Note: the PDK is modified. The flow below ran on IHP SG13G2 with a modified .lib file, in which the cells' delays, pin capacitances and power were randomly rescaled. The results are therefore not those of the original IHP SG13G2. The other PDK files (.lef, .gds, wire RC) are unchanged.

[config.mk]
export PLATFORM = ihp-sg13g2
export DESIGN_NAME = alu_share_ctrl
export DESIGN_NICKNAME = d
export VERILOG_FILES = /design/src/rtl/alu_pkg.sv /design/src/rtl/alu_share_ctrl_rr_arb2.sv /design/src/rtl/alu_share_ctrl.sv
export SDC_FILE = /design/constraint.sdc
export NUM_CORES = 1
export LEC_CHECK = 0
export BUFFER_PORTS_ARGS = -buffer_cell sg13g2_buf_2
export CORE_UTILIZATION = 48
export CTS_CLUSTER_SIZE = 7
export DETAILED_ROUTE_END_ITERATION = 10
export GPL_TIMING_DRIVEN = 0
export LIB_FILES = /design/modified/sg13g2_stdcell_typ_1p20V_25C.lib
export PLACE_DENSITY_LB_ADDON = 0.25
export RECOVER_POWER = 50
export SYNTH_ARGS = -nofsm -noshare
export SYNTH_HDL_FRONTEND = slang
export SYNTH_SLANG_ARGS = --single-unit
export TNS_END_PERCENT = 1
[constraint.sdc]
create_clock -name clk_i -period 1.2 [get_ports clk_i]
set_input_delay 0.12 -clock clk_i [delete_from_list [all_inputs] [get_ports clk_i]]
set_output_delay 0.12 -clock clk_i [all_outputs]
set_load 0.01 [all_outputs]
[src/rtl/alu_pkg.sv]
// alu_pkg: ALU op codes, sequencer state encoding and op legality check
package alu_pkg;
    localparam logic [2:0] ALU_NOP = 3'b000;
    localparam logic [2:0] ALU_AND = 3'b001;
    localparam logic [2:0] ALU_OR  = 3'b010;
    localparam logic [2:0] ALU_ADD = 3'b011;
    localparam logic [2:0] ALU_SUB = 3'b100;

    typedef enum logic [1:0] {
        ST_IDLE = 2'd0,
        ST_EXEC = 2'd1,
        ST_RESP = 2'd2
    } state_e;

    function automatic logic is_legal_op(input logic [15:0] op);
        return op <= 16'(ALU_SUB);
    endfunction
endpackage

[src/rtl/alu_share_ctrl_rr_arb2.sv]
// rr_arb2: two-way round-robin grant; on a tie the requester not served last wins
module rr_arb2 (
    input  logic       clk_i,
    input  logic       rst_ni,
    input  logic       en_i,
    input  logic [1:0] req_i,
    output logic [1:0] gnt_o
);
    logic ptr_q, ptr_d, win;

    always_comb begin
        win   = req_i[ptr_q] ? ptr_q : ~ptr_q;
        gnt_o = (en_i && req_i[win]) ? (2'b01 << win) : 2'b00;
        ptr_d = (|gnt_o) ? ~win : ptr_q;
    end

    always_ff @(posedge clk_i or negedge rst_ni) begin
        if (!rst_ni) ptr_q <= 1'b0;
        else         ptr_q <= ptr_d;
    end
endmodule

[src/rtl/alu_share_ctrl.sv]
// alu_share_ctrl: shares one combinational ALU between the execute stage (req 0) and the
// branch/address unit (req 1); holds operands for SETTLE_CYCLES, then returns a registered result.
module alu_share_ctrl
    import alu_pkg::*;
#(
    parameter int DATA_W        = 32,
    parameter int CTRL_W        = 3,
    parameter int SETTLE_CYCLES = 1
) (
    input  logic              clk_i,
    input  logic              rst_ni,
    input  logic [1:0]        req_valid_i,
    output logic [1:0]        req_ready_o,
    input  logic [DATA_W-1:0] req0_a_i,
    input  logic [DATA_W-1:0] req0_b_i,
    input  logic [CTRL_W-1:0] req0_op_i,
    input  logic [DATA_W-1:0] req1_a_i,
    input  logic [DATA_W-1:0] req1_b_i,
    input  logic [CTRL_W-1:0] req1_op_i,
    output logic [DATA_W-1:0] alu_a_o,
    output logic [DATA_W-1:0] alu_b_o,
    output logic [CTRL_W-1:0] alu_ctrl_o,
    input  logic [DATA_W-1:0] alu_out_i,
    input  logic              alu_zero_i,
    output logic              rsp_valid_o,
    input  logic              rsp_ready_i,
    output logic              rsp_id_o,
    output logic [DATA_W-1:0] rsp_data_o,
    output logic              rsp_zero_o,
    output logic              rsp_err_o,
    output logic              busy_o
);
    if (SETTLE_CYCLES < 1 || SETTLE_CYCLES > 15) begin : g_bad_settle
        $error("SETTLE_CYCLES must be within 1..15");
    end
    if (CTRL_W < 3) begin : g_bad_ctrl
        $error("CTRL_W must be at least 3");
    end

    state_e            state_q, state_d;
    logic [DATA_W-1:0] a_q, a_d, b_q, b_d, data_q, data_d;
    logic [CTRL_W-1:0] op_q, op_d;
    logic [3:0]        cnt_q, cnt_d;
    logic              id_q, id_d, zero_q, zero_d, err_q, err_d;
    logic [1:0]        gnt;
    logic              legal_q, drive;

    rr_arb2 u_arb (
        .clk_i  (clk_i),
        .rst_ni (rst_ni),
        .en_i   (state_q == ST_IDLE && rst_ni),
        .req_i  (req_valid_i),
        .gnt_o  (gnt)
    );

    // Illegal ops still spend one cycle in EXEC so both paths answer one edge after accept at minimum
    always_comb begin
        state_d = state_q;
        a_d     = a_q;
        b_d     = b_q;
        op_d    = op_q;
        id_d    = id_q;
        cnt_d   = cnt_q;
        data_d  = data_q;
        zero_d  = zero_q;
        err_d   = err_q;
        legal_q = is_legal_op(16'(op_q));
        case (state_q)
            ST_IDLE: if (|gnt) begin
                a_d     = gnt[1] ? req1_a_i : req0_a_i;
                b_d     = gnt[1] ? req1_b_i : req0_b_i;
                op_d    = gnt[1] ? req1_op_i : req0_op_i;
                id_d    = gnt[1];
                cnt_d   = 4'(SETTLE_CYCLES - 1);
                state_d = ST_EXEC;
            end
            ST_EXEC: if (!legal_q) begin
                data_d  = '0;
                zero_d  = 1'b1;
                err_d   = 1'b1;
                state_d = ST_RESP;
            end else if (cnt_q == 4'd0) begin
                data_d  = alu_out_i;
                zero_d  = alu_zero_i;
                err_d   = 1'b0;
                state_d = ST_RESP;
            end else begin
                cnt_d = cnt_q - 4'd1;
            end
            ST_RESP: if (rsp_ready_i) state_d = ST_IDLE;
            default: state_d = ST_IDLE;
        endcase
    end

    always_ff @(posedge clk_i or negedge rst_ni) begin
        if (!rst_ni) begin
            state_q <= ST_IDLE;
            a_q     <= '0;
            b_q     <= '0;
            op_q    <= '0;
            id_q    <= 1'b0;
            cnt_q   <= '0;
            data_q  <= '0;
            zero_q  <= 1'b0;
            err_q   <= 1'b0;
        end else begin
            state_q <= state_d;
            a_q     <= a_d;
            b_q     <= b_d;
            op_q    <= op_d;
            id_q    <= id_d;
            cnt_q   <= cnt_d;
            data_q  <= data_d;
            zero_q  <= zero_d;
            err_q   <= err_d;
        end
    end

    assign drive       = state_q == ST_EXEC && legal_q;
    assign alu_a_o     = drive ? a_q : '0;
    assign alu_b_o     = drive ? b_q : '0;
    assign alu_ctrl_o  = drive ? op_q : CTRL_W'(ALU_NOP);
    assign req_ready_o = gnt;
    assign rsp_valid_o = state_q == ST_RESP;
    assign rsp_id_o    = id_q;
    assign rsp_data_o  = data_q;
    assign rsp_zero_o  = zero_q;
    assign rsp_err_o   = err_q;
    assign busy_o      = state_q != ST_IDLE;
endmodule
[ihp-sg13g2_excerpts/config.mk]
# Excerpt of ihp-sg13g2/config.mk
# The design's config.mk overrides what is set with ?=.
export DONT_USE_CELLS += \
sg13g2_lgcp_1 \
sg13g2_sighold \
sg13g2_slgcp_1 \
sg13g2_dfrbp_2
export IO_PLACER_V ?= Metal2
export IO_PLACER_H ?= Metal3
export MIN_ROUTING_LAYER    ?= Metal2
export MAX_ROUTING_LAYER    ?= Metal5
[ihp-sg13g2_excerpts/tech.lef]
# Excerpt of ihp-sg13g2/lef/sg13g2_tech.lef
LAYER Metal2
  TYPE ROUTING ;
  DIRECTION VERTICAL ;
  PITCH 0.48 ;
  WIDTH 0.20 ;
END Metal2
LAYER Metal3
  TYPE ROUTING ;
  DIRECTION HORIZONTAL ;
  PITCH 0.42 ;
  WIDTH 0.20 ;
END Metal3
LAYER Metal4
  TYPE ROUTING ;
  DIRECTION VERTICAL ;
  PITCH 0.48 ;
  WIDTH 0.20 ;
END Metal4
LAYER Metal5
  TYPE ROUTING ;
  DIRECTION HORIZONTAL ;
  PITCH 0.42 ;
  WIDTH 0.20 ;
END Metal5
# Excerpt of ihp-sg13g2/lef/sg13g2_stdcell.lef
SITE CoreSite
  CLASS CORE ;
  SIZE 0.48 BY 3.78 ;
END CoreSite
[ihp-sg13g2_excerpts/setRC.tcl]
# Excerpt of ihp-sg13g2/setRC.tcl
# Resistance in kohm and capacitance in pF, per um of wire. Final timing uses extracted values instead.
set_layer_rc -layer Metal2 -resistance 2.53519E-03 -capacitance 1.69121E-04
set_layer_rc -layer Metal3 -resistance 1.54329E-03 -capacitance 1.82832E-04
set_layer_rc -layer Metal4 -resistance 6.31424E-04 -capacitance 1.66454E-04
set_layer_rc -layer Metal5 -resistance 6.84051E-04 -capacitance 8.57431E-05
set_wire_rc -signal -resistance 2.07259E-03 -capacitance 1.73072E-04
set_wire_rc -clock -resistance 2.48603E-03 -capacitance 1.44812E-04
[ihp-sg13g2_excerpts/modified/cells.lib]
/* Modified .lib (not the original IHP SG13G2 values) */
/* An excerpt, not the whole library; the values are the modified ones that the flow read. It holds,
   for a selection of cell families, the type with the most instances after synthesis (run 1). It
   also covers part of the worst setup path after layout (run 1). Some of that path's arcs have
   their delay table, with only the index points near the path's slews and loads. The other tables
   are samples, cut to their first index points. Other cells, attributes and tables are omitted. */
/* /design/modified/sg13g2_stdcell_typ_1p20V_25C.lib (modified) */
library (sg13g2_stdcell_typ_1p20V_25C) {
  delay_model : table_lookup;
  capacitive_load_unit (1,pf);
  leakage_power_unit : "1pW";
  time_unit : "1ns";
  voltage_unit : "1V";
  nom_voltage : 1.2;
  power_lut_template (POWER_7x7ds1) {
    variable_1 : input_transition_time;
    variable_2 : total_output_net_capacitance;
  }
  lu_table_template (TIMING_DELAY_7x7ds1) {
    variable_1 : input_net_transition;
    variable_2 : total_output_net_capacitance;
  }
  power_lut_template (passive_POWER_7x1ds1) {
    variable_1 : input_transition_time;
  }
  cell (sg13g2_a22oi_1) {
    area : 10.8486;
    cell_leakage_power : 290.228;
    pin (Y) {
      direction : "output";
      function : "!((A1*A2)+(B1*B2))";
      timing () {
        related_pin : "A1";
        timing_sense : negative_unate;
        timing_type : combinational;
        cell_rise (TIMING_DELAY_7x7ds1) {
          index_1 ("0.0186, 0.0966, 0.174");
          index_2 ("0.001, 0.0234");
          values ( \
            "0.0400157, 0.137307", \
            "0.0607007, 0.161953", \
            "0.0730014, 0.182468" \
          );
        }
      }
      internal_power () {
        related_pin : "B2";
        rise_power (POWER_7x7ds1) {
          index_1 ("0.0186, 0.0966");
          index_2 ("0.001, 0.0234, 0.039");
          values ( \
            "0.00335219, 0.00366873, 0.00365345", \
            "0.00300915, 0.00337582, 0.00345408" \
          );
        }
      }
    }
    pin (A1) {
      direction : "input";
      capacitance : 0.00297947;
      rise_capacitance : 0.00295735;
      fall_capacitance : 0.00300158;
    }
    pin (A2) {
      direction : "input";
      capacitance : 0.00297186;
      rise_capacitance : 0.00302118;
      fall_capacitance : 0.00292256;
    }
    pin (B1) {
      direction : "input";
      capacitance : 0.00291636;
      rise_capacitance : 0.00304805;
      fall_capacitance : 0.00278467;
    }
    pin (B2) {
      direction : "input";
      capacitance : 0.00289477;
      rise_capacitance : 0.00295564;
      fall_capacitance : 0.00283392;
    }
  }
  cell (sg13g2_and2_1) {
    area : 9.072;
    cell_leakage_power : 138.986;
    pin (X) {
      direction : "output";
      function : "(A*B)";
      timing () {
        related_pin : "A";
        timing_sense : positive_unate;
        timing_type : combinational;
        cell_rise (TIMING_DELAY_7x7ds1) {
          index_1 ("0.0186, 0.0966, 0.174, 0.3294");
          index_2 ("0.001, 0.0234");
          values ( \
            "0.0716013, 0.145889", \
            "0.106366, 0.181705", \
            "0.12918, 0.205411", \
            "0.161423, 0.240804" \
          );
        }
      }
    }
    pin (A) {
      direction : "input";
      capacitance : 0.0029748;
      rise_capacitance : 0.00297691;
      fall_capacitance : 0.00297267;
    }
    pin (B) {
      direction : "input";
      capacitance : 0.00296726;
      rise_capacitance : 0.00302971;
      fall_capacitance : 0.00290481;
    }
  }
  cell (sg13g2_buf_16) {
    area : 45.36;
    pin (X) {
      direction : "output";
      function : "A";
      timing () {
        related_pin : "A";
        timing_sense : positive_unate;
        timing_type : combinational;
        cell_rise (TIMING_DELAY_7x7ds1) {
          index_1 ("0.0186, 0.0966, 0.174");
          index_2 ("0.001, 0.3744, 0.624");
          values ( \
            "0.0621263, 0.144236, 0.193143", \
            "0.103907, 0.187341, 0.236146", \
            "0.131009, 0.216681, 0.265269" \
          );
        }
      }
    }
    pin (A) {
      direction : "input";
      capacitance : 0.0163679;
      rise_capacitance : 0.0166424;
      fall_capacitance : 0.0160934;
    }
  }
  cell (sg13g2_buf_2) {
    area : 9.072;
    cell_leakage_power : 328.596;
    pin (X) {
      direction : "output";
      function : "A";
      timing () {
        related_pin : "A";
        timing_sense : positive_unate;
        timing_type : combinational;
        cell_rise (TIMING_DELAY_7x7ds1) {
          index_1 ("0.0186, 0.0966");
          index_2 ("0.001, 0.0468");
          values ( \
            "0.0622358, 0.140084", \
            "0.103794, 0.182843" \
          );
        }
      }
    }
    pin (A) {
      direction : "input";
      capacitance : 0.00251449;
      rise_capacitance : 0.00255648;
      fall_capacitance : 0.0024725;
    }
  }
  cell (sg13g2_buf_8) {
    area : 23.5872;
    pin (X) {
      direction : "output";
      function : "A";
      timing () {
        related_pin : "A";
        timing_sense : positive_unate;
        timing_type : combinational;
        cell_rise (TIMING_DELAY_7x7ds1) {
          index_1 ("0.0186, 0.0966, 0.174");
          index_2 ("0.001, 0.1872, 0.312");
          values ( \
            "0.0620161, 0.142869, 0.191562", \
            "0.103983, 0.186141, 0.234668", \
            "0.131286, 0.215624, 0.264047" \
          );
        }
      }
    }
    pin (A) {
      direction : "input";
      capacitance : 0.00822315;
      rise_capacitance : 0.0083605;
      fall_capacitance : 0.00808581;
    }
  }
  cell (sg13g2_dfrbpq_1) {
    area : 48.9888;
    cell_leakage_power : 561.568;
    pin (Q) {
      direction : "output";
      function : "IQ";
    }
    pin (CLK) {
      direction : "input";
      capacitance : 0.0034621;
      rise_capacitance : 0.00371169;
      fall_capacitance : 0.00317091;
      internal_power () {
        rise_power (passive_POWER_7x1ds1) {
          index_1 ("0.0186, 0.0966, 0.174");
          values ( \
            "0.0193319, 0.0186559, 0.0187021" \
          );
        }
      }
    }
    pin (D) {
      direction : "input";
      capacitance : 0.00177452;
      rise_capacitance : 0.00176191;
      fall_capacitance : 0.00178715;
    }
    pin (RESET_B) {
      direction : "input";
      capacitance : 0.00635832;
      rise_capacitance : 0.00637074;
      fall_capacitance : 0.00634798;
    }
    ff (IQ,IQN) {
      clear : "RESET_B'";
      clocked_on : "CLK";
      next_state : "D";
    }
  }
  cell (sg13g2_dfrbpq_2) {
    area : 50.8032;
    pin (Q) {
      direction : "output";
      function : "IQ";
      timing () {
        related_pin : "CLK";
        timing_sense : non_unate;
        timing_type : rising_edge;
        cell_fall (TIMING_DELAY_7x7ds1) {
          index_1 ("0.0186, 0.0966, 0.174");
          index_2 ("0.001, 0.0468");
          values ( \
            "0.126765, 0.174168", \
            "0.155323, 0.202672", \
            "0.174563, 0.221908" \
          );
        }
      }
    }
    pin (CLK) {
      direction : "input";
      capacitance : 0.00347382;
      rise_capacitance : 0.00372384;
      fall_capacitance : 0.00318214;
    }
    pin (D) {
      direction : "input";
      capacitance : 0.0017791;
      rise_capacitance : 0.00176666;
      fall_capacitance : 0.00179155;
    }
    pin (RESET_B) {
      direction : "input";
      capacitance : 0.0064134;
      rise_capacitance : 0.00642635;
      fall_capacitance : 0.00640261;
    }
    ff (IQ,IQN) {
      clear : "RESET_B'";
      clocked_on : "CLK";
      next_state : "D";
    }
  }
  cell (sg13g2_inv_1) {
    area : 5.4432;
    cell_leakage_power : 73.7137;
    pin (Y) {
      direction : "output";
      function : "!(A)";
      timing () {
        related_pin : "A";
        timing_sense : negative_unate;
        timing_type : combinational;
        cell_rise (TIMING_DELAY_7x7ds1) {
          index_1 ("0.0186, 0.0966, 0.174");
          index_2 ("0.001, 0.0234");
          values ( \
            "0.0164518, 0.0679175", \
            "0.0318667, 0.101903", \
            "0.0395674, 0.128824" \
          );
        }
      }
    }
    pin (A) {
      direction : "input";
      capacitance : 0.00375636;
      rise_capacitance : 0.00382415;
      fall_capacitance : 0.00368858;
    }
  }
  cell (sg13g2_nand2_1) {
    area : 7.2576;
    cell_leakage_power : 151.929;
    pin (Y) {
      direction : "output";
      function : "!(A*B)";
      timing () {
        related_pin : "A";
        timing_sense : negative_unate;
        timing_type : combinational;
        cell_rise (TIMING_DELAY_7x7ds1) {
          index_1 ("0.0186, 0.0966");
          index_2 ("0.001, 0.0234");
          values ( \
            "0.0238539, 0.0912033", \
            "0.0458909, 0.135989" \
          );
        }
      }
      internal_power () {
        related_pin : "B";
        rise_power (POWER_7x7ds1) {
          index_1 ("0.0186, 0.0966");
          index_2 ("0.001, 0.0234");
          values ( \
            "0.00272377, 0.00292979", \
            "0.00251076, 0.00273971" \
          );
        }
      }
    }
    pin (A) {
      direction : "input";
      capacitance : 0.00372285;
      rise_capacitance : 0.00377666;
      fall_capacitance : 0.00366904;
    }
    pin (B) {
      direction : "input";
      capacitance : 0.00384177;
      rise_capacitance : 0.00399388;
      fall_capacitance : 0.00368966;
    }
  }
  cell (sg13g2_nor2_1) {
    area : 7.2576;
    cell_leakage_power : 150.921;
    pin (Y) {
      direction : "output";
      function : "!(A+B)";
      timing () {
        related_pin : "A";
        timing_sense : negative_unate;
        timing_type : combinational;
        cell_rise (TIMING_DELAY_7x7ds1) {
          index_1 ("0.0186, 0.0966, 0.174");
          index_2 ("0.001, 0.0234");
          values ( \
            "0.0432063, 0.178105", \
            "0.0675789, 0.210161", \
            "0.080822, 0.238132" \
          );
        }
      }
    }
    pin (A) {
      direction : "input";
      capacitance : 0.00419614;
      rise_capacitance : 0.00415681;
      fall_capacitance : 0.00423547;
    }
    pin (B) {
      direction : "input";
      capacitance : 0.0040283;
      rise_capacitance : 0.00413002;
      fall_capacitance : 0.00392657;
    }
  }
  cell (sg13g2_o21ai_1) {
    area : 9.072;
    cell_leakage_power : 229.218;
    pin (Y) {
      direction : "output";
      function : "!((A1+A2)*B1)";
      timing () {
        related_pin : "A1";
        timing_sense : negative_unate;
        timing_type : combinational;
        cell_rise (TIMING_DELAY_7x7ds1) {
          index_1 ("0.0186, 0.0966");
          index_2 ("0.001, 0.0234, 0.039");
          values ( \
            "0.0775361, 0.259407, 0.383941", \
            "0.110604, 0.296997, 0.42186" \
          );
        }
      }
    }
    pin (A1) {
      direction : "input";
      capacitance : 0.00411329;
      rise_capacitance : 0.0042263;
      fall_capacitance : 0.00400028;
    }
    pin (A2) {
      direction : "input";
      capacitance : 0.00407553;
      rise_capacitance : 0.0043036;
      fall_capacitance : 0.00384747;
    }
    pin (B1) {
      direction : "input";
      capacitance : 0.00391575;
      rise_capacitance : 0.00402554;
      fall_capacitance : 0.00380596;
    }
  }
  cell (sg13g2_or2_1) {
    area : 9.072;
    cell_leakage_power : 210.258;
    pin (X) {
      direction : "output";
      function : "(A+B)";
      timing () {
        related_pin : "A";
        timing_sense : positive_unate;
        timing_type : combinational;
        cell_rise (TIMING_DELAY_7x7ds1) {
          index_1 ("0.0186, 0.0966, 0.174");
          index_2 ("0.001, 0.0234, 0.039");
          values ( \
            "0.037202, 0.0807451, 0.109411", \
            "0.0617301, 0.105618, 0.134319", \
            "0.077548, 0.12201, 0.150684" \
          );
        }
      }
    }
    pin (A) {
      direction : "input";
      capacitance : 0.00249344;
      rise_capacitance : 0.00248389;
      fall_capacitance : 0.00250297;
    }
    pin (B) {
      direction : "input";
      capacitance : 0.00232009;
      rise_capacitance : 0.00237245;
      fall_capacitance : 0.00226772;
    }
  }
}
(results with the modified .lib)
======== Word-level counts from Yosys, hierarchy flattened ========
Index checks and enable logic that the tools add are counted.
word-level totals
  register bits after elaboration ......... 109
  input bits .............................. 172
  output and inout bits ................... 106
  word-level logic and storage cells ...... 64
operators by class
  add/sub/neg operators ................... 1
  $lt $le $gt $ge ......................... 3
  equality and inequality tests ........... 8
  shifts and indexed selects .............. 1
  muxes and demuxes ....................... 27
  bitwise operators ....................... 2
  reductions and logical operators ........ 12
operator list
  cell                 count
  $mux 32              6
  $mux 4               3
  $mux 2               5
  $mux 1               9
  $pmux 4 s2           1
  $mux 3               2
  $ne 2x1->1 const B   3
  $pmux 2 s3           1
  $logic_not 4->1      1
  $lt 1x2->1 const B   2
  $ne 2x2->1 const B   2
  $reduce_and 2->1     2
  $reduce_and 4->1     1
  $reduce_bool 2->1    2
  $sub 4x1->4 const B  1
  $le 3x3->1 const B   1
  $logic_and 1x1->1    3
  $ne 3x3->1 const B   1
  $reduce_and 3->1     1
  $eq 2x1->1 const B   1
  $eq 2x2->1 const B   1
  $logic_not 2->1      1
  $not 1->1            2
  $reduce_or 2->1      1
  $shl 1x1->2 const A  1

======== Longest topological paths before layout ========
Gate-level depths: netlist (run 1).
  depth after elaboration ................. 10
  mapped depth ............................ 7
  mapped depth without buffers ............ 4

======== Modules after synthesis ========
From an unflattened synthesis (run 1), not the netlist that was laid out.
second synthesis, totals
  cell total of the unflattened synthesis .. 607
  area total of the unflattened synthesis .. 9899.9 um^2
by module, submodules not included
  module          instances  cells each  area each (um^2)  sequential area each (um^2)
  alu_share_ctrl  1          599         9791.0            5290.8
  rr_arb2         1          8           108.9             49.0

======== Worst setup path before layout (run 1) ========
No wires, ideal clock.
  path type ............................... reg2out
  from .................................... register op_q[1]
  to ...................................... output alu_b_o[23]
  arrival ................................. 0.921 ns
  required time ........................... 1.080 ns
  setup slack ............................. 0.159 ns
  cell stages (with the launch flop) ...... 7
  path buffers ............................ 3
  cells stage by stage .................... dfrbpq_1 > o21ai_1 > and2_1 > buf_8 > buf_16 > buf_8 > and2_1
on the way
  cells in the longest elaborated chain, start to end .. 3
ends and longest elaborated chain
  what                    RTL line               text
  start, declared         alu_share_ctrl.sv:42   logic [CTRL_W-1:0] op_q, op_d;
  start signal, assigned  alu_share_ctrl.sv:110  op_q <= op_d;
  $le 3x3->1              alu_pkg.sv:16          return op <= 16'(ALU_SUB);
  $logic_and 1x1->1       alu_share_ctrl.sv:119  assign drive = state_q == ST_EXEC && legal_q;
  $mux 32                 alu_share_ctrl.sv:121  assign alu_b_o = drive ? b_q : '0;
  end, declared           alu_share_ctrl.sv:21   output logic [DATA_W-1:0] alu_b_o,
Every way passes these cells.

======== Worst setup path after layout (run 1) ========
  from .................................... register op_q[1]
  to ...................................... output alu_b_o[18]
Same word-level chain as after synthesis.

======== Use of the excerpt's cells after synthesis (run 1) ========
instances and area
  cell type         count  area (um^2)
  nand2_1           139    1008.8
  dfrbpq_1          109    5339.8
  a22oi_1           102    1106.6
  and2_1            69     626.0
  inv_1             39     212.3
  buf_2             22     199.6
  buf_8             12     283.0
  o21ai_1           6      54.4
  nor2_1            3      21.8
  or2_1             2      18.1
  buf_16            1      45.4
  other types (13)  26     286.7
  all cells         530    9202.4

======== Worst setup path after layout (run 1), arc by arc ========
With extracted wires. A load is pins plus wire; the timer also models wire resistance, so a delay can differ from the table's value at that load.
launch
  path type ............................... reg2out
  clock arrival at the launching flip-flop .. 0.3836 ns
arc by arc
  cell type  pins      transitions   input wire delay (ns)  slew at the input (ns)  output load (pF)  cell delay (ns)  output arrival (ns)
  dfrbpq_2   CLK to Q  rise to fall  0.0000                 0.0477                  0.0106            0.1473           0.5309
  o21ai_1    A1 to Y   fall to rise  0.0001                 0.0227                  0.0157            0.1988           0.7298
  and2_1     A to X    rise to rise  0.0003                 0.2122                  0.0094            0.1659           0.8959
  buf_8      A to X    rise to rise  0.0001                 0.0589                  0.0755            0.1157           1.0117
  buf_8      A to X    rise to rise  0.0014                 0.0558                  0.0239            0.0919           1.1050
  buf_16     A to X    rise to rise  0.0005                 0.0294                  0.0323            0.0747           1.1803
  buf_16     A to X    rise to rise  0.0005                 0.0247                  0.0472            0.0752           1.2560
  and2_1     A to X    rise to rise  0.0009                 0.0281                  0.0094            0.1038           1.3607
  buf_2      A to X    rise to rise  0.0001                 0.0540                  0.0192            0.1121           1.4729
end of the path
  arrival ................................. 1.4734 ns
  required time ........................... 1.0800 ns
  setup slack ............................. -0.3934 ns

(results with the modified .lib)
==> impl_results.rst, run 1 <==
.. list-table::
   :header-rows: 1

   * - Metric
     - Value
   * - Number of instances in the synthesized netlist
     - 530
   * - Total grt overflow
     - 0
   * - Metal2 Use GR
     - 0.4306
   * - Fin. max-slew vios
     - 0
   * - Detailed-router iteration count before antenna repair
     - 5
   * - Number of warning messages in the yosys log
     - 1
   * - Max-cap violation count
     - 0
   * - Largest net degree at the start of global routing
     - 17
   * - Clock latency reported for the late side of the worst-skew pair
     - 0.38 ns
   * - Std-Cell Core Area
     - 18750 um^2
   * - Endpoints failing hold
     - 0
   * - Most common library cell in the layout ignoring fill and taps
     - buf_2
   * - Number of global-route vias before repair
     - 6419
   * - Critical Path End Type
     - output port
   * - Total of endpoints with negative setup slack in the final report
     - 124
   * - Largest cells by area after synthesis
     - dfrbpq_1 58%, a22oi_1 12%, nand2_1 11%
   * - CP Data Required Time
     - 1.08 ns
   * - Layer with the highest usage after global routing
     - Metal2
   * - Vias
     - 6748
   * - End-of-flow core utilization
     - 0.8853
   * - IR Drop Worst-Case VDD
     - 15.23 mV
   * - Number of top-level design ports
     - 278
   * - Final Net Count
     - 1234
   * - GR Util Metal3
     - 0.1971
   * - Total clock buffers created by CTS
     - 17
   * - Floorplan die area
     - 30100 um^2
   * - Total wirelength of the detailed-routed design
     - 38190 um
   * - Cell at the root of the clock tree
     - buf_4
   * - Via/cell ratio
     - 6.348
   * - Final setup TNS
     - -33.36 ns
   * - Vert. Die Dim
     - 173.5 um
   * - H-tree depth reported by CTS
     - 4
   * - Distinct cells, synth
     - 24
   * - Critical Path Source Type
     - flop
   * - Initial antenna violation count
     - 0
   * - Post-detailed-route DRC marker count
     - 0
   * - Clock Sink Count
     - 109
   * - Worst-Margin Slew
     - 0.3500 ns
   * - Wire length of the first global-routing pass
     - 52260 um
   * - Post-synthesis net count
     - 702
   * - Sequential-to-total area share from yosys stat
     - 0.5803
   * - Period utilization
     - 1.328
   * - Total non-filler cell area in the finished layout
     - 16600 um^2
   * - Max-slew headroom at the worst pin
     - 0.8604
   * - Lkg Pwr
     - 628.1 nW
   * - Global placer's final weighted congestion
     - 0.6043
   * - Combined global-route utilization of all metal layers
     - 0.1569
   * - Cell area after technology mapping
     - 9206 um^2
   * - Total of buffers placed on input and output ports
     - 277
   * - Critical-path maximum fanout
     - 8
   * - Post-CTS clock slew at the launch and capture registers of the worst setup and hold paths
     - 0.05 ns
   * - Post-layout min period
     - 1.593 ns
   * - Most used cells in the layout excluding fill and tap cells
     - 293 x buf_2, 168 x dlygate4sd3_1, 132 x nand2_1, 105 x dfrbpq_1, 102 x a22oi_1
   * - Outcome
     - complete, but fails checks
   * - Worst EP arrival
     - 1.47 ns
   * - Max-fanout violation count
     - 1
   * - Fraction of final layout cells sized beyond drive strength 1
     - 0.3697
   * - DP Wirelength
     - 21720 um
   * - Synth Flop Type
     - dfrbpq_1
   * - Violated checks
     - max-fanout violations, negative setup slack
   * - Worst hold-check slack
     - 0.1629 ns
   * - Per-cell routed wire length
     - 35.93 um
   * - Worst setup slack before clock tree synthesis
     - -1.051 ns
   * - Critical path start-end classification
     - reg -> out
   * - Effective utilization at floorplan
     - 0.4911
   * - CTS Buffer Depth
     - 2
   * - CTS tree
     - built
   * - Peak Freq
     - 627.6 MHz
   * - Worst hold path class
     - in -> reg
   * - Final ANT Viol Nets
     - 0
   * - Largest area contributor in the netlist
     - dfrbpq_1
   * - Clock Skew
     - 0.005766 ns
   * - Seq cells post-synth
     - 109
   * - Total number of placement rows
     - 36
   * - Avg Cell Area, Syn
     - 17.37 um^2
   * - Horiz. Die Dim
     - 173.5 um
   * - Metal4 demand-to-capacity share in global routing
     - 0.03225
   * - Cell area reported after detailed placement
     - 12120 um^2
   * - Area added between synthesis and finish
     - 80.27%
   * - Proportion of netlist area held by the largest area contributor
     - 0.5803
   * - Diode insertion count for antenna repair
     - 0
   * - Fin worst setup slack
     - -0.3933 ns
   * - Number of DRC markers in iteration 0
     - 639
   * - Setup repair after global routing missed its margin
     - yes
   * - Power per cell area
     - 1378 nW/um^2
   * - Tap cells
     - 0
sequential cells by signal, summed over array words and instances (netlist names):
| name | count |
|---|---|
| cnt_q | 4 |
| rsp_data_o | 32 |
| rsp_zero_o | 1 |
| state_q | 2 |
| a_q | 32 |
| rsp_err_o | 1 |
| b_q | 32 |
| op_q | 3 |
| u_arb.ptr_q | 1 |
| rsp_id_o | 1 |
metrics by stage:
stage | std cells | power [W]
2_1_floorplan | 530 | 0.01580
3_3_place_gp | 807 | 0.01747
3_5_place_dp | 862 | 0.01783
4_1_cts | 1062 | 0.02160
5_1_grt | 1063 | 0.02343
6_report | 1063 | 0.02287
layout make-up:
class                      instances  area [um^2]
sequential                       109         5347
clock buffer                      20        435.5
fill                             505         2150
buffer                            37        789.3
timing repair buffer             517         6722
multi-input combinational        341         3090
inverter                          39        212.3
worst max-delay path, cell delays in order, from the launching register on:
cell      delay (ns)
dfrbpq_2        0.15
o21ai_1         0.20
and2_1          0.17
buf_8           0.12
buf_8           0.09
buf_16          0.07
buf_16          0.08
and2_1          0.10
buf_2           0.11
report_power, final:
group / switching, W / internal, W
combinational: 0.00285 / 0.00437
sequential: 0.000656 / 0.0125
clock: 0.00102 / 0.00147
synthesized netlist by cell type, drive strengths merged (3+ instances only):
master and count:
o21ai 6, a22oi 102, a21oi 4, buf 41
dfrbpq 109, nand3 3, nand2 140, nor2 3
inv 39, nand2b 3, and2 69
repair_timing:
item                                   in CTS  in global routing
setup endpoints to repair                 169                165
pin swaps                                  23                 62
setup buffers                              16                  7
endpoints found under the hold margin     101                  0
gates resized for setup                    90                 71
hold buffers                              168                  0
worst paths after layout:
path / start / to / slack [ns] / cells past startpoint
max: op_q[1] / alu_b_o[18] / -0.39 / 8
min: req_valid_i[1] / u_arb.ptr_q / 0.16 / 5
max reg2reg: op_q[1] / rsp_data_o[27] / -0.35 / 14
min reg2reg: rsp_zero_o / rsp_zero_o / 0.23 / 2
max in group asynchronous: rst_ni / rsp_data_o[31] / 0.42 / 4
min in group asynchronous: rst_ni / b_q[9] / 0.35 / 3
layer usage:
metal   part of all wire  routed length [um]  up-vias
Metal5           0.00060                  23        -
Metal4              0.13                4862        4
Metal3              0.36               13710      543
Metal2              0.51               19590     3268
Metal1                 -                   -     2933
logic make-up after synthesis:
group / Yosys count / synth area share
DFF: 109 / 0.5803
buffers and inverters: 80 / 0.08833
and+or+nand+nor: 228 / 0.1999
AOI/OAI and AO/OA: 113 / 0.1315
Power figures use the tool's default switching activity.
==> run 2, diff against run 1 <==
--- a/config.mk
+++ b/config.mk
@@ -9,7 +9,6 @@
 export CORE_UTILIZATION = 48
 export CTS_CLUSTER_SIZE = 7
 export DETAILED_ROUTE_END_ITERATION = 10
-export GPL_TIMING_DRIVEN = 0
 export LIB_FILES = /design/modified/sg13g2_stdcell_typ_1p20V_25C.lib
 export PLACE_DENSITY_LB_ADDON = 0.25
 export RECOVER_POWER = 50
==> constraint.sdc (replaced) <==
create_clock -name clk_i -period 1.83 [get_ports clk_i]
set_input_delay 0.183 -clock clk_i [delete_from_list [all_inputs] [get_ports clk_i]]
set_output_delay 0.183 -clock clk_i [all_outputs]
set_load 0.01 [all_outputs]
(results with the modified .lib)
==> run 2 against run 1 <==
The run ends with max-fanout violations unresolved. Cell area is 11% lower. Die area did not move. Largest power group unchanged. Register-to-register slack improved by 0.50 ns. Critical endpoint is now alu_b_o[3]. Via count shrank 12%. Sequential share of layout area up 3.9 points. Clock power shrank 37%. Hold slack got worse by 0.13 ns. Critical path depth decreased by 2. Sequential power down 35%. Count of clock-buffer cells in the layout unchanged. Final cell count shrank 3.3%. Clock skew fell by 0.0016 ns.
==> impl_results.rst, run 2 (synthesized netlist as in run 1, its figures left out) <==
.. list-table::
   :header-rows: 1

   * - Metric
     - Value
   * - Critical Path Most Common Cell
     - buf_2
   * - Clock Skew
     - 0.004205 ns (was 0.005766 ns)
   * - Metal2 Use GR
     - 0.3403 (was 0.4306)
   * - Number of DRC markers in iteration 0
     - 357 (was 639)
   * - Number of top-level design ports
     - 278 (unchanged)
   * - H-tree depth reported by CTS
     - 4 (unchanged)
   * - Worst hold path class
     - in -> reg (unchanged)
   * - Most used cells in the layout excluding fill and tap cells
     - 251 x buf_2, 166 x dlygate4sd3_1, 139 x nand2_1, 109 x dfrbpq_1, 102 x a22oi_1 (was 293 x buf_2, 168 x dlygate4sd3_1, 132 x nand2_1, 105 x dfrbpq_1, 102 x a22oi_1)
   * - Worst hold-check slack
     - 0.02906 ns (was 0.1629 ns)
   * - CP Launch Point
     - state_q[0] (was op_q[1])
   * - Detailed-router iteration count before antenna repair
     - 4 (was 5)
   * - Cell internal pwr
     - 0.01158 W (was 0.01834 W)
   * - Total of buffers placed on input and output ports
     - 277 (unchanged)
   * - Total setup buffers inserted after CTS
     - 0 (was 16)
   * - Area added between synthesis and finish
     - 60.72% (was 80.27%)
   * - Per-cell routed wire length
     - 27.87 um (was 35.93 um)
   * - Worst reg2reg setup slack
     - 0.15 ns (was -0.35 ns)
   * - Layer with the highest usage after global routing
     - Metal2 (unchanged)
   * - Post-CTS clock slew at the launch and capture registers of the worst setup and hold paths
     - 0.05 ns (about the same)
   * - Number of global-route vias before repair
     - 5900 (was 6419)
   * - Fin. max-slew vios
     - 0 (unchanged)
   * - Power per cell area
     - 952.9 nW/um^2 (was 1378 nW/um^2)
   * - Clock Sink Count
     - 109 (unchanged)
   * - Total wirelength of the detailed-routed design
     - 28650 um (was 38190 um)
   * - Clock latency reported for the late side of the worst-skew pair
     - 0.38 ns (about the same)
   * - Effective utilization at floorplan
     - 0.4911 (unchanged)
   * - Post-detailed-route DRC marker count
     - 0 (unchanged)
   * - Diode insertion count for antenna repair
     - 0 (unchanged)
   * - Critical-path top delay cell
     - nor2b_2 (was o21ai_1)
   * - Critical path start-end classification
     - reg -> out (unchanged)
   * - R2R Path Start
     - state_q[1] (was op_q[1])
   * - Vert. Die Dim
     - 173.5 um (unchanged)
   * - IR Drop Worst-Case VDD
     - 13.29 mV (was 15.23 mV)
   * - Net switching share of the total power
     - 0.1788 (was 0.1981)
   * - Relative contribution of combinational cells to total power
     - 0.280 (was 0.316)
   * - Sequential share of power
     - 0.609 (was 0.575)
   * - Global placer's final weighted congestion
     - 0.6039 (was 0.6043)
   * - Period utilization
     - 0.9431
   * - Filler instances
     - 703 (was 505)
   * - Vias
     - 5918 (was 6748)
   * - Initial antenna violation count
     - 0 (unchanged)
   * - Metal4 demand-to-capacity share in global routing
     - 0.006122 (was 0.03225)
   * - Std-Cell Core Area
     - 18750 um^2 (unchanged)
   * - Final Net Count
     - 1199 (was 1234)
   * - Critical Path End Type
     - output port (unchanged)
   * - Cell at the root of the clock tree
     - buf_4 (unchanged)
   * - CTS Buffer Depth
     - 2 (unchanged)
   * - Total number of placement rows
     - 36 (unchanged)
   * - Fraction of final layout cells sized beyond drive strength 1
     - 0.2704 (was 0.3697)
   * - Endpoints failing hold
     - 0 (unchanged)
   * - Wire length of the first global-routing pass
     - 42840 um (was 52260 um)
   * - Depth of the worst hold-timing path
     - 3 (was 5)
   * - GR Util Metal3
     - 0.1734 (was 0.1971)
   * - DP Wirelength
     - 19460 um (was 21720 um)
   * - Most common library cell in the layout ignoring fill and taps
     - buf_2 (unchanged)
   * - Critical path, cell by cell
     - nor2b_2, and2_2, buf_2, buf_1, and2_1, buf_2 (was o21ai_1, and2_1, buf_8, buf_8, buf_16, buf_16, and2_1, buf_2)
   * - Via/cell ratio
     - 5.757 (was 6.348)
   * - Total grt overflow
     - 0 (unchanged)
   * - Combined global-route utilization of all metal layers
     - 0.1248 (was 0.1569)
   * - Worst EP arrival
     - 1.54 ns (was 1.47 ns)
   * - Slowest stage delay, CP
     - 0.20 ns (about the same)
   * - Worst-Margin Slew
     - 0.3097 ns (was 0.3500 ns)
   * - Post-layout min period
     - 1.726 ns
   * - Worst reg-to-reg path cell count
     - 7 (was 14)
   * - CTS tree
     - built (unchanged)
   * - Largest net degree at the start of global routing
     - 17 (unchanged)
   * - Post-layout power
     - 0.01410 W (was 0.02287 W)
   * - Violated checks
     - max-fanout violations (was max-fanout violations, negative setup slack)
   * - Capturing point of the worst reg2reg path
     - a_q[15] (was rsp_data_o[27])
   * - Max-cap violation count
     - 0 (unchanged)
   * - Horiz. Die Dim
     - 173.5 um (unchanged)
   * - Lkg Pwr
     - 731.6 nW (was 628.1 nW)
   * - Portion of total power attributed to the clock network
     - 0.111 (was 0.109)
   * - Critical Path Source Type
     - flop (unchanged)
   * - Max-slew headroom at the worst pin
     - 0.8765 (was 0.8604)
   * - Power spent charging and discharging nets
     - 0.002521 W (was 0.004531 W)
   * - Critical-path maximum fanout
     - 8 (unchanged)
   * - Max-fanout violation count
     - 1 (unchanged)
   * - Tap cells
     - 0 (unchanged)
   * - Total of endpoints with negative setup slack in the final report
     - 0 (was 124)
   * - Metal2 layer wirelength in the final routing
     - 15550 um (was 19590 um)
   * - Final ANT Viol Nets
     - 0 (unchanged)
   * - Metal3 WL post-DR
     - 11520 um (was 13710 um)
   * - CP Data Required Time
     - 1.65 ns (was 1.08 ns)
   * - Crit path to
     - alu_b_o[3] (was alu_b_o[18])
   * - Floorplan die area
     - 30100 um^2 (unchanged)
   * - Total clock buffers created by CTS
     - 17 (unchanged)
   * - Metal4 wirelength from detailed routing
     - 1575 um (was 4862 um)
   * - Peak Freq
     - 579.4 MHz
   * - Outcome
     - complete, but fails checks (unchanged)
## run 2: cell types whose count changed in the layout (fill, tap and decap cells not counted), moves of 7 or more
cell and delta:
buf_4 -8, nand2_1 +7, nand2_2 -7, buf_2 -42, buf_16 -22, buf_8 -32
buf_1 +71
## run 2: power by group through the flow
stage | clock network, W | registers [W] | logic [W]
global placement | 0 | 0.00862 | 0.00261
finish | 0.00157 | 0.00859 | 0.00394
global route | 0.00167 | 0.00865 | 0.00423
detailed placement | 0 | 0.00864 | 0.00268
floorplan | 0 | 0.00858 | 0.00178
CTS | 0.00159 | 0.00857 | 0.00387
## run 2: critical path, delay by kind of cell, from the launching register on
kind                   cells  cell delay, ns
buffers and inverters      3            0.43
AND/OR/NAND/NOR            3            0.55
flip-flops                 1            0.18
## run 2: worst min path at each step
stage | from | slack [ns] | to
finish | rsp_ready_i | 0.03 | state_q[1]
global route | rsp_ready_i | 0.01 | state_q[1]
CTS | req1_b_i[30] | 0.002 | b_q[30]
detailed placement | rsp_id_o | 0.21 | rsp_id_o
global placement | rsp_id_o | 0.21 | rsp_id_o
floorplan | u_arb.ptr_q | 0.21 | u_arb.ptr_q
## run 2: area by class of cell
cell class,count,area (um^2),share of cell area
Multi-Input combinational cell,341,3065,0.2071
Clock buffer,20,435.5,0.02943
Timing Repair Buffer,519,5744,0.3882
Inverter,39,212.3,0.01435
Sequential cell,109,5340,0.3609
## run 2: repair_timing
item                                   in CTS  in global routing
endpoints found under the hold margin      99                  3
cloned                                      0                  0
hold buffers                              162                  4
pin swaps                                   0                  0
setup endpoints to repair                  35                 90
gates resized for setup                     1                  9
## run 2: layer usage
layer / vias up / part of all wire
Metal3: 276 / 0.40
Metal1: 2857 / -
Metal4: 0 / 0.055
Metal2: 2785 / 0.54
Metal5: - / 0
## run 2: per-stage QoR
stage / std cells / instance area, um^2 / worst slack (ns) / TNS, ns / util
final: 1028 / 14800 / 0.1042 / 0 / 0.7893
after global routing: 1028 / 14800 / -0.007945 / -0.007945 / 0.7893
after CTS: 1024 / 14780 / 0.02829 / 0 / 0.7884
after detailed placement: 842 / 11700 / 0.3374 / 0 / 0.6239
after global placement: 842 / 11700 / 0.3737 / 0 / 0.6239
after floorplan: 530 / 9206 / 0.7265 / 0 / -
==> run 3, diff against run 2 <==
--- a/config.mk
+++ b/config.mk
@@ -6,13 +6,14 @@
 export NUM_CORES = 1
 export LEC_CHECK = 0
 export BUFFER_PORTS_ARGS = -buffer_cell sg13g2_buf_2
-export CORE_UTILIZATION = 48
+export CORE_UTILIZATION = 49
 export CTS_CLUSTER_SIZE = 7
 export DETAILED_ROUTE_END_ITERATION = 10
 export LIB_FILES = /design/modified/sg13g2_stdcell_typ_1p20V_25C.lib
-export PLACE_DENSITY_LB_ADDON = 0.25
+export PLACE_DENSITY = 0.79
 export RECOVER_POWER = 50
 export SYNTH_ARGS = -nofsm -noshare
 export SYNTH_HDL_FRONTEND = slang
+export SYNTH_HIERARCHICAL = 1
 export SYNTH_SLANG_ARGS = --single-unit
 export TNS_END_PERCENT = 1
(results with the modified .lib)
==> run 3 against run 2 <==
The flow still finishes with violations (max-fanout violations). Via count is 11% lower. Largest power group unchanged. Non-clock buffer count is 146 lower. Synthesized cell count is 15% higher. First-iteration DRC count is 7.3% lower. Area after synthesis is 7.5% higher. Clock power is 61% higher. Clock skew is 0.00086 ns lower. Highest routed layer is now Metal5. Largest cell class is now sequential cells. Critical path depth stayed put. Global-route usage is 1.9 points lower. Utilization is 12 points lower. Total power is 0.62% higher.
==> impl_results.rst, run 3 <==
.. list-table::
   :header-rows: 1

   * - Metric
     - Value
   * - Number of top-level design ports
     - 278 (unchanged)
   * - Post-layout power
     - 0.01419 W (was 0.01410 W)
   * - Violated checks
     - max-fanout violations (unchanged)
   * - Max-cap violation count
     - 0 (unchanged)
   * - Clock Skew
     - 0.003348 ns (was 0.004205 ns)
   * - CTS Buffer Depth
     - 2 (unchanged)
   * - Cell area after technology mapping
     - 9901 um^2 (was 9206 um^2)
   * - Avg Cell Area, Syn
     - 16.31 um^2 (was 17.37 um^2)
   * - Critical path start-end classification
     - reg -> out (unchanged)
   * - Peak Freq
     - 593.9 MHz (was 579.4 MHz)
   * - Initial antenna violation count
     - 0 (unchanged)
   * - IR Drop Worst-Case VDD
     - 13.55 mV (was 13.29 mV)
   * - Wire length of the first global-routing pass
     - 37660 um (was 42840 um)
   * - Total of buffers placed on input and output ports
     - 277 (unchanged)
   * - Most used cells in the layout excluding fill and tap cells
     - 249 x buf_2, 109 x dfrbpq_1, 107 x buf_1, 73 x o21ai_1, 73 x nand2_1 (was 251 x buf_2, 166 x dlygate4sd3_1, 139 x nand2_1, 109 x dfrbpq_1, 102 x a22oi_1)
   * - Post-CTS clock slew at the launch and capture registers of the worst setup and hold paths
     - 0.03 ns (was 0.05 ns)
   * - Number of global-route vias before repair
     - 5348 (was 5900)
   * - Worst hold path class
     - in -> reg (unchanged)
   * - Power per cell area
     - 1065 nW/um^2 (was 952.9 nW/um^2)
   * - End-of-flow core utilization
     - 0.6725 (was 0.7893)
   * - Main combinational cell family by area after synthesis
     - simple AND/OR/NAND/NOR gates (unchanged)
   * - Number of warning messages in the yosys log
     - 4 (was 1)
   * - Std-Cell Core Area
     - 19800 um^2 (was 18750 um^2)
   * - Startpoint of the worst hold path
     - alu_out_i[3] (was rsp_ready_i)
   * - Diode insertion count for antenna repair
     - 0 (unchanged)
   * - Net switching share of the total power
     - 0.1928 (was 0.1788)
   * - XOR/XNOR share of the synthesized area
     - 0 (unchanged)
   * - Seq cells post-synth
     - 109 (unchanged)
   * - Cell internal pwr
     - 0.01145 W (was 0.01158 W)
   * - Floorplan die area
     - 31380 um^2 (was 30100 um^2)
   * - Max-fanout violation count
     - 1 (unchanged)
   * - Post-synthesis net count
     - 779 (was 702)
   * - Setup repair after global routing missed its margin
     - yes
   * - Depth of the worst hold-timing path
     - 3 (unchanged)
   * - Tap cells
     - 0 (unchanged)
   * - Portion of total power attributed to the clock network
     - 0.178 (was 0.111)
   * - DP Wirelength
     - 21020 um (was 19460 um)
   * - Largest area contributor in the netlist
     - dfrbpq_1 (unchanged)
   * - Clock latency reported for the late side of the worst-skew pair
     - 0.32 ns (was 0.38 ns)
   * - Vias
     - 5243 (was 5918)
   * - Filler instances
     - 998 (was 703)
   * - CP Data Required Time
     - 1.65 ns (about the same)
   * - Total wirelength of the detailed-routed design
     - 25100 um (was 28650 um)
   * - Via/cell ratio
     - 5.513 (was 5.757)
   * - Final ANT Viol Nets
     - 0 (unchanged)
   * - Vert. Die Dim
     - 177.2 um (was 173.5 um)
   * - Per-cell routed wire length
     - 26.39 um (was 27.87 um)
   * - Worst reg2reg setup slack
     - 0.17 ns (was 0.15 ns)
   * - R2R Path Start
     - state_q[1] (unchanged)
   * - Fin. max-slew vios
     - 0 (unchanged)
   * - Period utilization
     - 0.9201 (was 0.9431)
   * - Number of instances in the synthesized netlist
     - 607 (was 530)
   * - Synth Flop Type
     - dfrbpq_1 (unchanged)
   * - Final Net Count
     - 1122 (was 1199)
   * - Sequential-to-total area share from yosys stat
     - 0.5394 (was 0.5803)
   * - Cell at the root of the clock tree
     - buf_8 (was buf_4)
   * - Fraction of final layout cells sized beyond drive strength 1
     - 0.3018 (was 0.2704)
   * - Capturing point of the worst reg2reg path
     - b_q[15] (was a_q[15])
   * - Worst reg-to-reg path cell count
     - 9 (was 7)
   * - Endpoints failing hold
     - 0 (unchanged)
   * - Outcome
     - complete, but fails checks (unchanged)
   * - Compound-Gate Fraction of Synth Area
     - 0.1716 (was 0.1315)
   * - Post-layout min period
     - 1.684 ns (was 1.726 ns)
   * - Relative contribution of combinational cells to total power
     - 0.217 (was 0.280)
   * - Number of DRC markers in iteration 0
     - 331 (was 357)
   * - Post-detailed-route DRC marker count
     - 0 (unchanged)
   * - Total of endpoints with negative setup slack in the final report
     - 0 (unchanged)
   * - Critical Path Source Type
     - flop (unchanged)
   * - Total setup buffers inserted after CTS
     - 0 (unchanged)
   * - H-tree depth reported by CTS
     - 4 (unchanged)
   * - Post-synth top cells
     - 109 x dfrbpq_1, 73 x nand2_1, 73 x o21ai_1 (was 139 x nand2_1, 109 x dfrbpq_1, 102 x a22oi_1)
   * - Worst EP arrival
     - 1.50 ns (was 1.54 ns)
   * - Global placer's final weighted congestion
     - 0.6190 (was 0.6039)
   * - Critical-path maximum fanout
     - 8 (unchanged)
   * - Power spent charging and discharging nets
     - 0.002735 W (was 0.002521 W)
   * - Hold Path End
     - rsp_data_o[3] (was state_q[1])
   * - Largest cells by area after synthesis
     - dfrbpq_1 54%, o21ai_1 6.7%, a21oi_1 6.5% (was dfrbpq_1 58%, a22oi_1 12%, nand2_1 11%)
   * - Sequential share of power
     - 0.605 (was 0.609)
   * - Combined global-route utilization of all metal layers
     - 0.1053 (was 0.1248)
   * - Total clock buffers created by CTS
     - 17 (unchanged)
   * - Total number of placement rows
     - 37 (was 36)
   * - CTS tree
     - built (unchanged)
   * - Largest net degree at the start of global routing
     - 17 (unchanged)
   * - Max-slew headroom at the worst pin
     - 0.7650 (was 0.8765)
   * - Distinct cells, synth
     - 23 (was 24)
   * - Worst-Margin Slew
     - 0.5893 ns (was 0.3097 ns)
   * - Critical Path End Type
     - output port (unchanged)
   * - Effective utilization at floorplan
     - 0.5000 (was 0.4911)
   * - Clock Sink Count
     - 109 (unchanged)
   * - Area fraction in and, or, nand and nor cells after synthesis
     - 0.1983 (was 0.1999)
   * - Lkg Pwr
     - 957.8 nW (was 731.6 nW)
   * - Most common library cell in the layout ignoring fill and taps
     - buf_2 (unchanged)
   * - Proportion of netlist area held by the largest area contributor
     - 0.5394 (was 0.5803)
   * - Proportion of synthesized area in mux cells
     - 0 (unchanged)
   * - Most common cell in the netlist
     - dfrbpq_1 (was nand2_1)
   * - Total grt overflow
     - 0 (unchanged)
   * - Area added between synthesis and finish
     - 34.51% (was 60.72%)
   * - Detailed-router iteration count before antenna repair
     - 5 (was 4)
   * - Horiz. Die Dim
     - 177.2 um (was 173.5 um)
   * - Final setup TNS
     - 0 ns (unchanged)
==> run 3: cell types whose count changed after synthesis, moves of 12 or more <==
cell | previous run | this run
buf_2 | 22 | 10
nor2b_1 | 2 | 69
o21ai_1 | 6 | 73
a22oi_1 | 102 | 35
nand2_1 | 139 | 73
buf_1 | 2 | 14
a21oi_1 | 4 | 71
==> run 3: layer usage <==
metal | up-vias | GRT usage | routed length, um
Metal1 | 2772 | - | -
Metal2 | 2354 | 0.2680 | 13410
Metal3 | 115 | 0.1630 | 10980
Metal4 | 2 | 0.001734 | 699
Metal5 | - | 0 | 11
==> run 3: power groups by stage <==
| stage | clock network (W) | registers, W | logic, W |
|---|---|---|---|
| global placement | 0 | 0.00861 | 0.00293 |
| floorplan | 0 | 0.00861 | 0.00206 |
| finish | 0.00252 | 0.00859 | 0.00308 |
| CTS | 0.00255 | 0.00859 | 0.00309 |
| global route | 0.00264 | 0.00867 | 0.00340 |
| detailed placement | 0 | 0.00864 | 0.00308 |
==> run 3: kinds of logic after synthesis <==
kind of cell           count (synthesis)
and+or+nand+nor                      230
DFF                                  109
AOI/OAI and AO/OA                    180
buffers and inverters                 88
==> run 3: layout make-up <==
cell class                      instances  area (um^2)  area share
Sequential cell                       109         5340      0.4010
Multi-Input combinational cell        410         3669      0.2755
Timing Repair Buffer                  373         3304      0.2481
Clock buffer                           20        792.9     0.05954
Inverter                               39        212.3     0.01594
==> run 3: timing repair <==
action / in CTS / in global routing
cloned: 0 / 0
endpoints found under the setup margin: 8 / 77
resized for setup: 1 / 18
hold buffers: 1 / 1
endpoints found under the hold margin: 1 / 1
==> run 3: critical path, stage by stage, from the launching register on <==
cell	delay, ns
dfrbpq_1	0.17
nor2b_2	0.19
and2_1	0.19
buf_1	0.20
buf_2	0.20
and2_1	0.13
buf_2	0.10
==> run 3: stage by stage <==
step	cell area, um^2	setup WS, ns	hold slack (ns)	cells
after detailed placement	12480	0.05115	0.2097	929
after global placement	12480	0.1734	0.2103	929
after global routing	13320	-0.03857	0.007566	951
final	13320	0.1462	0.02723	951
after CTS	13290	0.02349	0.003573	950
after floorplan	9901	0.4408	0.2166	607
==> run 3: how the worst max path moves through the flow <==
| stage | slack, ns | endpoint | from |
|---|---|---|---|
| floorplan | 0.44 | a_q[10] | state_q[0] |
| global placement | 0.17 | b_q[15] | rst_ni |
| detailed placement | 0.05 | b_q[15] | rst_ni |
| CTS | 0.02 | alu_a_o[30] | state_q[0] |
| global route | -0.04 | b_q[15] | state_q[1] |
| finish | 0.15 | alu_a_o[0] | state_q[0] |
